[src/rtl/sddr_init_seq.sv]
// DDR3 power-up initialisation sequencer: RESET# hold, CKE wait, tXPR, MR2/3/1/0, ZQCL and DONE.
// Define SDDR_WRITE_LEVEL_EN to insert write-leveling (WL_ENTER/WL_RUN/WL_EXIT) between ZQCL and DONE.
module sddr_init_seq #(
  parameter int BANK_BITS      = 3,
  parameter int ADDR_BITS      = 14,
  parameter int RESET_CYCLES   = 60620,
  parameter int CKE_CYCLES     = 151550,
  parameter int TXPR_CYCLES    = 82,
  parameter int TMRD_CYCLES    = 4,
  parameter int TMOD_CYCLES    = 12,
  parameter int TZQINIT_CYCLES = 512,
  parameter logic [ADDR_BITS-1:0] MR0_VAL = '0,
  parameter logic [ADDR_BITS-1:0] MR1_VAL = '0,
  parameter logic [ADDR_BITS-1:0] MR2_VAL = '0,
  parameter logic [ADDR_BITS-1:0] MR3_VAL = '0,
  parameter int WL_PULSES      = 32,
  parameter int WL_GAP         = 16
) (
  input  logic                 in_ddr_clock_i,
  input  logic                 in_ctl_reset_n_i,
  input  logic                 restart_i,
  output logic                 ddr_reset_n_o,
  output logic                 ctl_cke_o,
  output logic                 ctl_cs_n_o,
  output logic                 ctl_ras_n_o,
  output logic                 ctl_cas_n_o,
  output logic                 ctl_we_n_o,
  output logic                 ctl_odt_o,
  output logic [ADDR_BITS-1:0] ctl_addr_o,
  output logic [BANK_BITS-1:0] ctl_ba_o,
  output logic                 ctl_write_level_o,
  output logic                 ctl_out_dqs_o,
  output logic                 init_done_o,
  output logic [3:0]           state_o
);

  function automatic int imax(input int a, input int b);
    return (a > b) ? a : b;
  endfunction

  // One width covers every wait and the write-level pulse count.
  localparam int MAX_WAIT = imax(imax(imax(RESET_CYCLES, CKE_CYCLES), imax(TXPR_CYCLES, TMRD_CYCLES)),
                                 imax(imax(TMOD_CYCLES, TZQINIT_CYCLES), imax(WL_GAP, WL_PULSES)));
  localparam int CW = $clog2(MAX_WAIT) + 1;

  localparam logic [3:0] CMD_DESEL = 4'b1111;
  localparam logic [3:0] CMD_NOP   = 4'b0111;
  localparam logic [3:0] CMD_MRS   = 4'b0000;
  localparam logic [3:0] CMD_ZQCL  = 4'b0110;

  typedef enum logic [3:0] {
    RESET_HOLD = 4'd0, CKE_WAIT = 4'd1, TXPR = 4'd2, MRS2 = 4'd3, MRS3 = 4'd4,
    MRS1 = 4'd5, MRS0 = 4'd6, ZQCL = 4'd7, DONE = 4'd8
`ifdef SDDR_WRITE_LEVEL_EN
    , WL_ENTER = 4'd9, WL_RUN = 4'd10, WL_EXIT = 4'd11
`endif
  } state_t;

  state_t                state_q, state_d;
  logic [CW-1:0]         cnt_q, cnt_d;
  logic                  armed_q;
  logic                  entering, cnt_zero;
  logic                  reset_n_d, cke_d, done_d;
  logic [3:0]            cmd_q, cmd_d;
  logic [ADDR_BITS-1:0]  addr_d;
  logic [BANK_BITS-1:0]  ba_d;

  function automatic int wait_len(input state_t s);
    case (s)
      RESET_HOLD: return RESET_CYCLES;
      CKE_WAIT:   return CKE_CYCLES;
      TXPR:       return TXPR_CYCLES;
      MRS2, MRS3, MRS1: return TMRD_CYCLES;
      MRS0:       return TMOD_CYCLES;
      ZQCL:       return TZQINIT_CYCLES;
`ifdef SDDR_WRITE_LEVEL_EN
      WL_ENTER, WL_EXIT: return TMOD_CYCLES;
      WL_RUN:     return WL_GAP;
`endif
      default:    return 1;
    endcase
  endfunction

  assign cnt_zero = (cnt_q == '0);

`ifdef SDDR_WRITE_LEVEL_EN
  localparam int PW = $clog2(WL_PULSES + 1);
  logic [PW-1:0] pulse_q, pulse_d;
  logic          wl_d, dqs_d, wl_q, dqs_q;
`endif

  // restart_i is a level request sampled every edge; only DONE acts on it.
  always_comb begin
    state_d = state_q;
    case (state_q)
      RESET_HOLD: if (armed_q && cnt_zero) state_d = CKE_WAIT;
      CKE_WAIT:   if (cnt_zero) state_d = TXPR;
      TXPR:       if (cnt_zero) state_d = MRS2;
      MRS2:       if (cnt_zero) state_d = MRS3;
      MRS3:       if (cnt_zero) state_d = MRS1;
      MRS1:       if (cnt_zero) state_d = MRS0;
      MRS0:       if (cnt_zero) state_d = ZQCL;
`ifdef SDDR_WRITE_LEVEL_EN
      ZQCL:       if (cnt_zero) state_d = WL_ENTER;
      WL_ENTER:   if (cnt_zero) state_d = WL_RUN;
      WL_RUN:     if (cnt_zero && pulse_q == '0) state_d = WL_EXIT;
      WL_EXIT:    if (cnt_zero) state_d = DONE;
`else
      ZQCL:       if (cnt_zero) state_d = DONE;
`endif
      DONE:       if (restart_i) state_d = RESET_HOLD;
      default:    state_d = RESET_HOLD;
    endcase
    entering = (state_d != state_q);

    // The first edge after reset release loads RESET_HOLD's wait.
    cnt_d = cnt_q;
    if (entering || !armed_q) cnt_d = CW'(wait_len(state_d) - 1);
`ifdef SDDR_WRITE_LEVEL_EN
    else if (state_q == WL_RUN && cnt_zero) cnt_d = CW'(WL_GAP - 1);
`endif
    else if (!cnt_zero) cnt_d = cnt_q - 1'b1;

    reset_n_d = (state_d != RESET_HOLD);
    cke_d     = (state_d != RESET_HOLD) && (state_d != CKE_WAIT);
    done_d    = (state_d == DONE);
    cmd_d     = cke_d ? CMD_NOP : CMD_DESEL;
    addr_d    = '0;
    ba_d      = '0;
    if (entering) begin
      case (state_d)
        MRS2: begin cmd_d = CMD_MRS; ba_d = BANK_BITS'(2); addr_d = MR2_VAL; end
        MRS3: begin cmd_d = CMD_MRS; ba_d = BANK_BITS'(3); addr_d = MR3_VAL; end
        MRS1: begin cmd_d = CMD_MRS; ba_d = BANK_BITS'(1); addr_d = MR1_VAL; end
        MRS0: begin cmd_d = CMD_MRS; ba_d = BANK_BITS'(0); addr_d = MR0_VAL; end
        ZQCL: begin cmd_d = CMD_ZQCL; addr_d[10] = 1'b1; end
`ifdef SDDR_WRITE_LEVEL_EN
        WL_ENTER: begin cmd_d = CMD_MRS; ba_d = BANK_BITS'(1); addr_d = MR1_VAL | (ADDR_BITS'(1) << 7); end
        WL_EXIT:  begin cmd_d = CMD_MRS; ba_d = BANK_BITS'(1); addr_d = MR1_VAL; end
`endif
        default: ;
      endcase
    end

`ifdef SDDR_WRITE_LEVEL_EN
    // Write-level mode and ODT turn on the cycle after the MR1 write that enables them.
    wl_d    = (state_d == WL_ENTER && !entering) || (state_d == WL_RUN);
    dqs_d   = (state_d == WL_RUN) && (entering || cnt_zero);
    pulse_d = pulse_q;
    if (entering && state_d == WL_RUN) pulse_d = PW'(WL_PULSES - 1);
    else if (state_q == WL_RUN && cnt_zero && pulse_q != '0) pulse_d = pulse_q - 1'b1;
`endif
  end

  always_ff @(posedge in_ddr_clock_i or negedge in_ctl_reset_n_i) begin
    if (!in_ctl_reset_n_i) begin
      state_q       <= RESET_HOLD;
      cnt_q         <= '0;
      armed_q       <= 1'b0;
      ddr_reset_n_o <= 1'b0;
      ctl_cke_o     <= 1'b0;
      cmd_q         <= CMD_DESEL;
      ctl_addr_o    <= '0;
      ctl_ba_o      <= '0;
      init_done_o   <= 1'b0;
    end else begin
      state_q       <= state_d;
      cnt_q         <= cnt_d;
      armed_q       <= 1'b1;
      ddr_reset_n_o <= reset_n_d;
      ctl_cke_o     <= cke_d;
      cmd_q         <= cmd_d;
      ctl_addr_o    <= addr_d;
      ctl_ba_o      <= ba_d;
      init_done_o   <= done_d;
    end
  end

`ifdef SDDR_WRITE_LEVEL_EN
  always_ff @(posedge in_ddr_clock_i or negedge in_ctl_reset_n_i) begin
    if (!in_ctl_reset_n_i) begin
      pulse_q <= '0;
      wl_q    <= 1'b0;
      dqs_q   <= 1'b0;
    end else begin
      pulse_q <= pulse_d;
      wl_q    <= wl_d;
      dqs_q   <= dqs_d;
    end
  end
  assign ctl_write_level_o = wl_q;
  assign ctl_odt_o         = wl_q;
  assign ctl_out_dqs_o     = dqs_q;
`else
  assign ctl_write_level_o = 1'b0;
  assign ctl_odt_o         = 1'b0;
  assign ctl_out_dqs_o     = 1'b0;
`endif

  assign {ctl_cs_n_o, ctl_ras_n_o, ctl_cas_n_o, ctl_we_n_o} = cmd_q;
  assign state_o = state_q;

endmodule
[config.mk]
export PLATFORM = asap7
export DESIGN_NAME = sddr_init_seq
export DESIGN_NICKNAME = d
export VERILOG_FILES = /design/src/rtl/sddr_init_seq.sv
export SDC_FILE = /design/constraint.sdc
export NUM_CORES = 1
export LEC_CHECK = 0
export ABC_AREA = 1
export BUFFER_PORTS_ARGS = -buffer_cell BUFx2_ASAP7_75t_R
export CAP_MARGIN = 10
export CORE_ASPECT_RATIO = 1.2
export CORE_MARGIN = 1.5
export CORE_UTILIZATION = 33
export CORNER = BC
export CTS_CLUSTER_DIAMETER = 8
export DETAILED_ROUTE_END_ITERATION = 7
export PLACE_DENSITY = 0.58
export SETUP_SLACK_MARGIN = 50.0
export SLEW_MARGIN = 25
export SYNTH_ARGS = -nofsm -noshare
export SYNTH_HDL_FRONTEND = slang
export SYNTH_SLANG_ARGS = --single-unit
[constraint.sdc]
# times in ps, capacitances in fF
create_clock -name in_ddr_clock_i -period 290 [get_ports in_ddr_clock_i]
set_input_delay 14.5 -clock in_ddr_clock_i [delete_from_list [all_inputs] [get_ports in_ddr_clock_i]]
set_output_delay 14.5 -clock in_ddr_clock_i [all_outputs]
set_load 0.5 [all_outputs]
Yosys cells after proc, flatten, opt, wreduce, memory -nomap -nowiden
Memory sizes are Yosys's and may differ from the RTL's. Cells that the tools add are included.

Register bits after elaboration: 48. ROM bits: 120. Memories: 1.

Memory list: (no name shown) (depth 8, width 15, read ports 1, clocked after memory_dff 0, write ports 0, line 69) `case (s)`.

Add/subtract/negate cells: 2. Equality and inequality tests: 17. Muxes and demuxes: 21. Reductions and logical operators: 8.

Operator list (number): 2-to-1 mux 19 bit (4); 2-to-1 mux 4 bit (11); one-hot mux 4 bit (9 select lines) (1); equality test 4 x 3 -> 1 bit, second input constant (8); logical NOT 19 bit (1); subtractor 19 x 1 -> 19 bit, second input constant (1); subtractor 19 x 2 -> 19 bit, second input constant (1); equality test 4 x 2 -> 1 bit, second input constant (3); 2-to-1 mux 11 bit (1); equality test 4 bit, second input constant (2); one-hot mux 4 bit (2 select lines) (1); one-hot mux 2 bit (3 select lines) (1); equality test 4 x 1 -> 1 bit, second input constant (1); logical NOT 4 bit (1); inequality test 4 x 1 -> 1 bit, second input constant (1); inequality test 4 bit (1); nonzero test 4 bit (1); OR reduction 4 bit (1); logical AND 1 bit (2); 2-to-1 mux 2 bit (1); inequality test 2 x 1 -> 1 bit, second input constant (1); logical NOT 1 bit (1); logical OR 1 bit (1); 2-to-1 mux 1 bit (1).

Logic depth before layout (Yosys ltp)
Gate-level depths: netlist of the first run.

Depth after elaboration: 9. Depth in mapped cells: 12. Mapped depth without buffers: 11.

Least setup slack after synthesis of the first run
Ideal clock, no wire load.

Kind: reg-to-reg. Start: register cnt_q[0]. End: register cnt_q[0]. Setup time: 14.7 ps. Arrival time: 234.0 ps. Setup slack: 41.4 ps. Stages on the path, launching flop included: 12. Path buffers: 1. Period minus slack after synthesis: 248.6 ps. Path through: DFFASRHQNx1 -> NAND2x2 -> NOR2x2 -> NAND2x2 -> NOR3x2 -> AOI21x1 -> OAI21x1 -> NOR2x2 -> NAND2x2 -> BUFx12f -> NAND2x1 -> OA21x2.

Longest elaborated chain between the ends: 8. Elaborated cells between the ends (all ways): 20. Classes of those cells: 2 x add/sub; 2 x eq/ne; 13 x mux; 3 x reduce/logical.

RTL lines: start, declared (line 60) `logic [CW-1:0] cnt_q, cnt_d;`; start signal, assigned (line 168) `cnt_q <= cnt_d;`; logical NOT 19 bit (line 84) `assign cnt_zero = (cnt_q == '0);`; logical AND 1 bit (line 96) `RESET_HOLD: if (armed_q && cnt_zero) state_d = CKE_WAIT;`; 2-to-1 mux 4 bit (line 96); one-hot mux 4 bit (9 select lines) (line 95) `case (state_q)`; 2-to-1 mux 19 bit (line 69); 2-to-1 mux 19 bit (line 118) `if (entering || !armed_q) cnt_d = CW'(wait_len(state_d) - 1);`; subtractor 19 x 2 -> 19 bit (line 118); 2-to-1 mux 19 bit (line 118).

Several ways; a longest one is shown, not always the timed one. The select of a mux whose other input is x is not followed. A chain may end at the register's enable or synchronous reset.

Final worst setup path of the first run
Start: register cnt_q[6]. End: register cnt_q[5].

Longest elaborated chain between the ends: 9. Elaborated cells between the ends (all ways): 19. Classes of those cells: 1 x add/sub; 2 x eq/ne; 12 x mux; 3 x reduce/logical; 1 x memory.

RTL lines: logical NOT 19 bit * (line 84); logical AND 1 bit (line 96); 2-to-1 mux 4 bit (line 96); one-hot mux 4 bit (9 select lines) * (line 95); net state_d[0] (line 59) `state_t state_q, state_d;`; memory (8 x 15 bit); 2-to-1 mux 19 bit (line 69); 2-to-1 mux 19 bit (line 118); subtractor 19 x 2 -> 19 bit (line 118); 2-to-1 mux 19 bit (line 118).

Mark *: on every way through the listed nets, which the timed path passes. The rest lies on a longest branch. The select of a mux whose other input is x is not followed.

==> key figures, run 1 <==
Run status
  – Status: complete, no violations

Power and ir drop
  – Cell Pwr Density: 7090 mW/mm^2
  – IR Drop Worst-Case VDD: 2320 uV
  – Pwr Total: 0.294 mW
  – Static Leak: 24.4 nW

STA
  – Setup_tns: 0 ps
  – Worst Tran Pin Value: 111 ps
  – Final min period: 243 ps
  – Setup violators final: 0
  – Worst relative slew slack: 65.3%
  – Max Transition Viols Final: 0
  – Worst hold slack: 2.50 ps
  – Period utilization: 83.9%
  – Fmax: 4110 MHz
  – RSZ-0062 raised after global routing: true
  – Final count of hold timing violations: 0
  – Clock Skews: 3.43 ps

Final layout
  – Fillers: 513
  – Layout Utilization: 43.6%
  – Share of layout cells above drive strength 1: 38.2%
  – Area delta synth->final: 27.5%
  – Number of diodes: 0
  – Final Instance Area: 41.4 sq um
  – Total Nets Final: 327

Clocking
  – CTS Buffer Depth: 2
  – H-Tree Depth: 2
  – CTS tree: built
  – Clock transition at the registers of the reported paths: 26 ps
  – Sink Count: 32
  – Root Buffer: BUFx2
  – Total CTS buffers: 5
  – Clk Latency, worst-skew pair: 39 ps

Worst setup path
  – CP Capture Type: flop
  – Origin of the critical flop-to-flop path: cnt_q[6]$_DFFE_PN0P_
  – Required arrival time at the worst endpoint: 326 ps
  – Reg-to-reg setup timing slack: 47 ps
  – Crit-path max FO: 6
  – Worst r2r dst: cnt_q[5]$_DFFE_PN0P_
  – CP startpoint: cnt_q[6]$_DFFE_PN0P_
  – Startpoint type of the worst setup path: flop
  – Worst r2r path cells: 11
  – Critical path data arrival time: 280 ps
  – Setup Crit Path Kind: flop to flop
  – CP Capture Point: cnt_q[5]$_DFFE_PN0P_

GRT
  – First-pass GRT wire length: 987 um
  – Largest net degree at the start of global routing: 33
  – Number of global-route vias before repair: 2024
  – GRT Overall Usage: 4.58%
  – Grt ovf: 0

Placement
  – HPWL after DPL: 450 um
  – Placed instance area: 36.2 sq um
  – Port Buffers: 16
  – Placer Congestion: 0.566

Floorplan
  – FP Rows: 39
  – Die height: 13.9 um
  – Chip width: 12.1 um
  – I/O pins: 34
  – Die Area: 167 sq um
  – Core area: 95.0 sq um
  – Initial core utilization: 34.2%

Yosys
  – Most common library cells after synthesis: DFFASRHQNx1 (32), NAND2x1 (25), INVx1 (23)
  – Synth Flop Type: DFFASRHQNx1
  – Synth Register Bits: 32
  – Cell count after synthesis: 232
  – Netlist Area Pre-Place: 32.5 sq um
  – Ys Warns: 1
  – Cell with the most instances after synthesis: DFFASRHQNx1
  – Post-synthesis sequential area ratio: 37.4%
  – Synth top area cells: DFFASRHQNx1 (37%), AOI21x1 (7.2%), OAI21x1 (6.8%), NAND2x1 (6.7%), NOR2x1 (5.4%)
  – Syn avg cell area: 0.140 sq um
  – Synth unique cells: 33
  – Share of the synthesized area in the top cell type: 37.4%
  – Yosys top cell by area: DFFASRHQNx1
  – Ys async rst share: 100%

Drt
  – DR iter-0 viols: 22
  – WL/cell: 1.53 um
  – Drt pass-1 iters: 2
  – Vias post-DR: 2097
  – Final WL: 617 um
  – Vias/cell: 5.20
  – Drt drc: 0
  – Post-route ant nets: 0

Flow run
  – Max-cap violations: 0

Hold path
  – Worst min path class: input port to async pin
==> report_power, final <==
part           internal, mW  switching (mW)  total (mW)
combinational        0.0246          0.0295      0.0541
sequential            0.119         0.00518       0.124
clock                0.0507          0.0648       0.115
total                 0.194          0.0995       0.294
==> state kept, by name, indices dropped and copies added (netlist names) <==
signal,count
cmd_q,3
ctl_cke_o,1
state_o,3
cnt_q,19
init_done_o,1
armed_q,1
ctl_ba_o,2
ctl_addr_o,1
ddr_reset_n_o,1
==> layer usage <==
layer / GRT usage, % / routed length, um / vias up
M7: 0 / 0 / -
M6: 0 / 0 / 0
M5: 1.16 / 16 / 0
M4: 1.31 / 30 / 25
M3: 10.5 / 348 / 72
M2: 9.06 / 222 / 1157
M1: - / - / 843
==> worst min path at each step <==
stage	endpoint	slack (ps)	cells past startpoint
3_3_place_gp	cnt_q[6]$_DFFE_PN0P_	37	1
3_5_place_dp	ddr_reset_n_o$_DFF_PN0_	38	1
4_1_cts	ctl_cke_o$_DFF_PN0_	4	2
5_1_grt	ddr_reset_n_o$_DFF_PN0_	4	2
2_1_floorplan	cmd_q[0]$_DFF_PN1_	-11	0
6_report	cnt_q[6]$_DFFE_PN0P_	3	2
==> critical path, stage by stage, from the launching register on <==
cell,delay (ps)
DFFASRHQNx1,49
NAND2x1,15
NOR2x1,17
NAND2x2,21
NOR3x2,21
BUFx6f,20
OAI21x1,10
NOR2x1,17
NAND2x1,18
NOR2x1,18
OAI21x1,20
AOI21x1,9
==> cell families (layout without fill, tap and decap cells) <==
family                    Yosys count  count (layout)  share of synthesized area (%)
AOI/OAI and AO/OA                  50              50                           17.5
xor gates and xnor gates           10              10                           4.98
buffers and inverters              52              97                           11.1
DFF                                32              32                           37.4
other                               2              50                          0.269
and+or+nand+nor                    86              86                           28.8
==> per-stage QoR <==
| stage | setup slack (ps) | std cells |
|---|---|---|
| finish | 46.6 | 403 |
| global route | 39.9 | 403 |
| global placement | 17.4 | 355 |
| floorplan | 42.2 | 280 |
| CTS | 44.5 | 393 |
| detailed placement | 15.8 | 355 |
==> layout by cell type (no fill, tap or decap), drive strengths merged, types with 3 or more instances in the layout <==
cell	instances
BUF	69
AND2	10
NOR3	5
XNOR2	6
NAND2	32
DFFASRHQN	32
TIELO	17
AND3	5
OAI21	19
AO21	6
NAND3	3
TIEHI	33
NOR2	26
AND4	3
OA21	3
XOR2	4
INV	28
AOI21	20
==> layout make-up <==
type                            instances  area [sq um]  share of cell area [%]
Tie cell                               50          2.19                    5.28
Multi-Input combinational cell        146          17.0                    41.1
Timing Repair Buffer                   63          5.82                    14.0
Inverter                               26          1.24                    2.99
Sequential cell                        32          12.1                    29.3
Tap cell                               78          2.27                    5.49
Clock buffer                            6         0.598                    1.44
Clock inverter                          2         0.160                   0.387
==> what timing repair did <==
| action | CTS | global route |
|---|---|---|
| hold buffers | 1 | 0 |
| cloned | 0 | 0 |
| setup endpoints to repair | 26 | 21 |
| pin swaps | 21 | 26 |
| resized for setup | 3 | 14 |
| setup buffers | 29 | 10 |
| hold endpoints to repair | 29 | 0 |
No activity file was read; power rests on OpenSTA's default activity.
==> run 2: changes to the inputs <==
==> constraint.sdc (replaced) <==
# times in ps, capacitances in fF
create_clock -name in_ddr_clock_i -period 230 [get_ports in_ddr_clock_i]
set_input_delay 11.5 -clock in_ddr_clock_i [delete_from_list [all_inputs] [get_ports in_ddr_clock_i]]
set_output_delay 11.5 -clock in_ddr_clock_i [all_outputs]
set_load 0.5 [all_outputs]
==> key figures, run 2 (same netlist as run 1, synthesis figures left out) <==
Worst setup path
  – Worst r2r path cells: 11
  – CP Buf/Inv Count: 2
  – Required arrival time at the worst endpoint: 253 ps
  – Setup Crit Path Kind: flop to flop
  – Reg-to-reg setup timing slack: -6 ps
  – Family with the most delay on the worst path: simple AND/OR/NAND/NOR gates
  – Largest stage delay, worst path: 49 ps
  – Origin of the critical flop-to-flop path: cnt_q[12]$_DFFE_PN0P_
  – Worst r2r dst: cnt_q[3]$_DFFE_PN0P_
  – Stages on the worst setup path: 11
  – Critical path cell sequence: NAND2x1 > NOR2x1 > NAND2x2 > NOR3x2 > BUFx3 > NAND3x1 > OAI21x1 > BUFx3 > NOR3x2 > NOR2x1 > OAI21x1
  – Critical path data arrival time: 259 ps
  – CP Capture Type: flop
  – Startpoint type of the worst setup path: flop
  – Crit-path max FO: 5
  – Worst path slowest cell: DFFASRHQNx1

Floorplan
  – FP Rows: 39
  – Die height: 13.9 um
  – Initial core utilization: 34.2%
  – Die Area: 167 sq um
  – Chip width: 12.1 um
  – Core area: 95.0 sq um
  – I/O pins: 34

STA
  – Max Transition Viols Final: 0
  – Period utilization: 103%
  – Worst Tran Pin Value: 113 ps
  – RSZ-0062 raised after global routing: true
  – Setup violators final: 20
  – Fmax: 4230 MHz
  – Setup_tns: -64.3 ps
  – Setup ws final: -6.14 ps
  – Final count of hold timing violations: 0
  – Worst hold slack: 7.87 ps
  – Worst relative slew slack: 64.8%
  – Final min period: 236 ps
  – Clock Skews: 4.03 ps

Drt
  – Vias/cell: 5.19
  – Post-route ant nets: 0
  – Drt drc: 0
  – WL/cell: 1.42 um
  – Vias post-DR: 2176
  – Final WL: 596 um
  – Drt pass-1 iters: 2
  – DR iter-0 viols: 32

Clocking
  – Clk Latency, worst-skew pair: 38 ps
  – Sink Count: 32
  – CTS Buffer Depth: 2
  – Total CTS buffers: 5
  – CTS tree: built
  – H-Tree Depth: 2
  – Clock transition at the registers of the reported paths: 23 ps
  – Root Buffer: BUFx2

Final layout
  – Most frequent cells in the layout: BUFx3 (51), TIEHIx1 (33), DFFASRHQNx1 (32)
  – Most flops, register: cnt_q
  – Final Instance Area: 43.1 sq um
  – Share of layout cells above drive strength 1: 42.2%
  – Number of flip-flops in the largest register: 19
  – Fillers: 514
  – Final std cells w/o fill: 419
  – Most common cell after layout, fill and taps aside: BUFx3
  – Total Nets Final: 344
  – Area delta synth->final: 32.6%
  – Number of diodes: 0

Placement
  – Post-placement cell count: 390
  – Placed instance area: 39.9 sq um
  – Port Buffers: 16
  – HPWL after DPL: 492 um
  – Placer Congestion: 0.530

GRT
  – Grt ovf: 0
  – First-pass GRT wire length: 1010 um
  – Largest net degree at the start of global routing: 33
  – GRT Overall Usage: 4.63%
  – Number of global-route vias before repair: 2126

Flow run
  – Max-cap violations: 0

Power and ir drop
  – Part of the power in the clock network: 37.2%
  – Pint: 0.247 mW
  – NetSw: 0.116 mW
  – Logic gate share of total power: 19.9%
  – Cell Pwr Density: 8420 mW/mm^2
  – Static Leak: 26.9 nW
  – Switching Share: 31.9%
  – IR Drop Worst-Case VDD: 2600 uV
  – Pwr Total: 0.363 mW
  – Sequential Power Share: 42.9%

Hold path
  – Worst min path class: input port to async pin

Run status
  – Status: finished, violations left
  – Failing checks: setup timing
run 2: per-stage QoR:
step,utilization (%),setup WS (ps)
floorplan,-,-16.7
global placement,42.0,-6.88
detailed placement,42.0,-7.73
CTS,44.7,-6.13
global route,45.4,-14.4
finish,45.4,-6.14
run 2: how the worst max path moves through the flow:
stage	end	from
finish	cnt_q[3]$_DFFE_PN0P_	cnt_q[12]$_DFFE_PN0P_
global route	cnt_q[2]$_DFFE_PN0P_	cnt_q[12]$_DFFE_PN0P_
CTS	ctl_cke_o$_DFF_PN0_	cnt_q[8]$_DFFE_PN0P_
detailed placement	cnt_q[0]$_DFFE_PN0P_	cnt_q[13]$_DFFE_PN0P_
global placement	cnt_q[3]$_DFFE_PN0P_	cnt_q[13]$_DFFE_PN0P_
floorplan	cnt_q[2]$_DFFE_PN0P_	cnt_q[0]$_DFFE_PN0P_
run 2: final cells by class:
class	count	area (sq um)	area share [%]
flip-flops and latches	32	12.1	28.2
repair buffers	80	7.38	17.1
inverters	26	1.25	2.91
multi-input cells	146	17.2	39.9
tie cells	50	2.19	5.08
clock buffers	7	0.671	1.56
well taps	78	2.27	5.28
run 2: worst min-delay path, cell delays in order:
cell   delay [ps]
BUFx2          10
BUFx2          11
BUFx2          43
run 2: timing repair:
action	CTS	global route
setup endpoints to repair	29	31
pin swaps	31	11
hold buffers	1	1
cloned	0	0
endpoints found under the hold margin	29	5
gates resized for setup	12	2
setup buffers	15	5
run 2: per-layer routing:
metal  GRT usage (%)  wire length [um]  vias up
M7                 0                 0        -
M4              1.36                26       31
M1                 -                 -      877
M6                 0                 0        0
M3              10.3               333       68
M2              8.92               209     1200
M5              1.77                26        0
run 2: power groups by stage:
stage | Clock [mW] | Sequential, mW | Combinational (mW)
finish | 0.135 | 0.156 | 0.0721
global route | 0.143 | 0.156 | 0.0763
CTS | 0.136 | 0.156 | 0.0704
detailed placement | 0 | 0.160 | 0.0678
global placement | 0 | 0.160 | 0.0674
floorplan | 0 | 0.162 | 0.0533
==> run 3: changes to the inputs <==
--- a/config.mk
+++ b/config.mk
@@ -7,13 +7,14 @@
 export LEC_CHECK = 0
 export ABC_AREA = 1
 export BUFFER_PORTS_ARGS = -buffer_cell BUFx2_ASAP7_75t_R
-export CAP_MARGIN = 10
+export CAP_MARGIN = 40
 export CORE_ASPECT_RATIO = 1.2
 export CORE_MARGIN = 1.5
 export CORE_UTILIZATION = 33
 export CORNER = BC
 export CTS_CLUSTER_DIAMETER = 8
 export DETAILED_ROUTE_END_ITERATION = 7
+export HOLD_SLACK_MARGIN = 12.0
 export PLACE_DENSITY = 0.58
 export SETUP_SLACK_MARGIN = 50.0
 export SLEW_MARGIN = 25
==> key figures, run 3 (same netlist as run 1, synthesis figures left out) <==
Floorplan
  – FP Rows: 39
  – Core area: 95.0 sq um
  – Die Area: 167 sq um
  – I/O pins: 34
  – Die height: 13.9 um
  – Initial core utilization: 34.2%
  – Chip width: 12.1 um

Drt
  – Vias post-DR: 2190
  – WL/cell: 1.44 um
  – Final WL: 608 um
  – M4 routed WL: 26 um
  – WL M2: 213 um
  – Post-route ant nets: 0
  – DR WL M3: 341 um
  – Vias/cell: 5.18
  – DR iter-0 viols: 28
  – Drt pass-1 iters: 2
  – Drt drc: 0

Power and ir drop
  – IR Drop Worst-Case VDD: 2600 uV
  – Static Leak: 27.1 nW
  – Cell Pwr Density: 8390 mW/mm^2

Worst setup path
  – Critical path data arrival time: 259 ps
  – Worst r2r dst: cnt_q[3]$_DFFE_PN0P_
  – CP Buf/Inv Count: 2
  – Required arrival time at the worst endpoint: 253 ps
  – Setup Crit Path Kind: flop to flop
  – Family with the most delay on the worst path: simple AND/OR/NAND/NOR gates
  – CP Capture Type: flop
  – Reg-to-reg setup timing slack: -6 ps
  – Worst r2r path cells: 11
  – Crit-path max FO: 5
  – Largest stage delay, worst path: 49 ps
  – Origin of the critical flop-to-flop path: cnt_q[12]$_DFFE_PN0P_
  – Worst path slowest cell: DFFASRHQNx1
  – Critical path cell sequence: NAND2x1 > NOR2x1 > NAND2x2 > NOR3x2 > BUFx3 > NAND3x1 > OAI21x1 > BUFx3 > NOR3x2 > NOR2x1 > OAI21x1
  – Startpoint type of the worst setup path: flop

GRT
  – Largest net degree at the start of global routing: 30
  – GRT Overall Usage: 4.71%
  – Grt ovf: 0
  – Number of global-route vias before repair: 2148
  – First-pass GRT wire length: 1020 um

Final layout
  – Share of layout cells above drive strength 1: 42.9%
  – Area delta synth->final: 33.5%
  – Most frequent cells in the layout: BUFx3 (51), TIEHIx1 (33), DFFASRHQNx1 (32)
  – Number of flip-flops in the largest register: 19
  – Total Nets Final: 348
  – Final Instance Area: 43.4 sq um
  – Number of diodes: 0
  – Most flops, register: cnt_q
  – Most common cell after layout, fill and taps aside: BUFx3
  – Fillers: 508
  – Final std cells w/o fill: 423

STA
  – Worst hold slack: 22.9 ps
  – Clock Skews: 3.75 ps
  – Fmax: 4240 MHz
  – Final count of hold timing violations: 0
  – Setup violators final: 20
  – Setup ws final: -6.05 ps
  – Final min period: 236 ps
  – Max Transition Viols Final: 0
  – Period utilization: 103%
  – Setup_tns: -68.7 ps
  – Worst relative slew slack: 68.8%
  – Worst Tran Pin Value: 99.8 ps
  – RSZ-0062 raised after global routing: true

Clocking
  – Root Buffer: BUFx2
  – Sink Count: 32
  – CTS Buffer Depth: 2
  – Total CTS buffers: 5
  – CTS tree: built
  – Clock transition at the registers of the reported paths: 22 ps
  – H-Tree Depth: 2
  – Clk Latency, worst-skew pair: 38 ps

Placement
  – Post-placement cell count: 390
  – Placed instance area: 39.9 sq um
  – HPWL after DPL: 492 um
  – Port Buffers: 16
  – Placer Congestion: 0.530

Hold path
  – Worst min path class: input port to async pin

Flow run
  – Max-cap violations: 0

Run status
  – Failing checks: setup timing
  – Status: finished, violations left
run 3: cell count changes in the layout (fill, tap and decap cells not counted):
cell   change
BUFx2      +4
run 3: where the power goes:
part	leakage (nW)	switching (mW)	internal (mW)
clock network	0.489	0.0704	0.0640
logic	23.0	0.0400	0.0338
registers	3.55	0.00548	0.150
run 3: worst min-delay path: stages:
cell	delay (ps)
BUFx2	10
BUFx2	11
BUFx2	11
BUFx2	11
BUFx2	12
BUFx2	16
run 3: worst max-delay path by stage:
stage	depth (start not counted)	from	slack, ps	endpoint
floorplan	11	cnt_q[0]$_DFFE_PN0P_	-17	cnt_q[2]$_DFFE_PN0P_
finish	11	cnt_q[12]$_DFFE_PN0P_	-6	cnt_q[3]$_DFFE_PN0P_
global route	12	cnt_q[12]$_DFFE_PN0P_	-14	cnt_q[2]$_DFFE_PN0P_
CTS	11	cnt_q[8]$_DFFE_PN0P_	-6	ctl_cke_o$_DFF_PN0_
detailed placement	11	cnt_q[13]$_DFFE_PN0P_	-8	cnt_q[0]$_DFFE_PN0P_
global placement	10	cnt_q[13]$_DFFE_PN0P_	-7	cnt_q[3]$_DFFE_PN0P_
run 3: repair_timing:
| item | 4_1_cts | 5_1_grt |
|---|---|---|
| setup endpoints to repair | 29 | 31 |
| hold buffers | 6 | 0 |
| gates resized for setup | 12 | 2 |
| setup buffers | 15 | 5 |
| pin swaps | 31 | 11 |
| cloned | 0 | 0 |
| endpoints found under the hold margin | 32 | 0 |
run 3: through the flow:
stage,utilization (%),setup WS (ps),power [mW]
detailed placement,42.0,-7.73,0.228
finish,45.7,-6.05,0.364
global placement,42.0,-6.88,0.228
CTS,45.1,-6.13,0.364
floorplan,-,-16.7,0.215
global route,45.7,-14.4,0.377
run 3: layer usage:
| metal | global-route usage, % | up-vias | share of wire (%) |
|---|---|---|---|
| M3 | 10.6 | 70 | 56 |
| M7 | 0 | - | 0 |
| M6 | 0 | 0 | 0 |
| M1 | - | 885 | - |
| M5 | 1.77 | 0 | 4.4 |
| M2 | 9.05 | 1204 | 35 |
| M4 | 1.36 | 31 | 4.3 |
run 3: area by class of cell:
type	count	area, sq um	share of cell area, %
clock buffers	7	0.671	1.55
well taps	78	2.27	5.25
tie cells	50	2.19	5.04
repair buffers	84	7.67	17.7
inverters	26	1.25	2.89
multi-input cells	146	17.2	39.6
flip-flops and latches	32	12.1	28.0
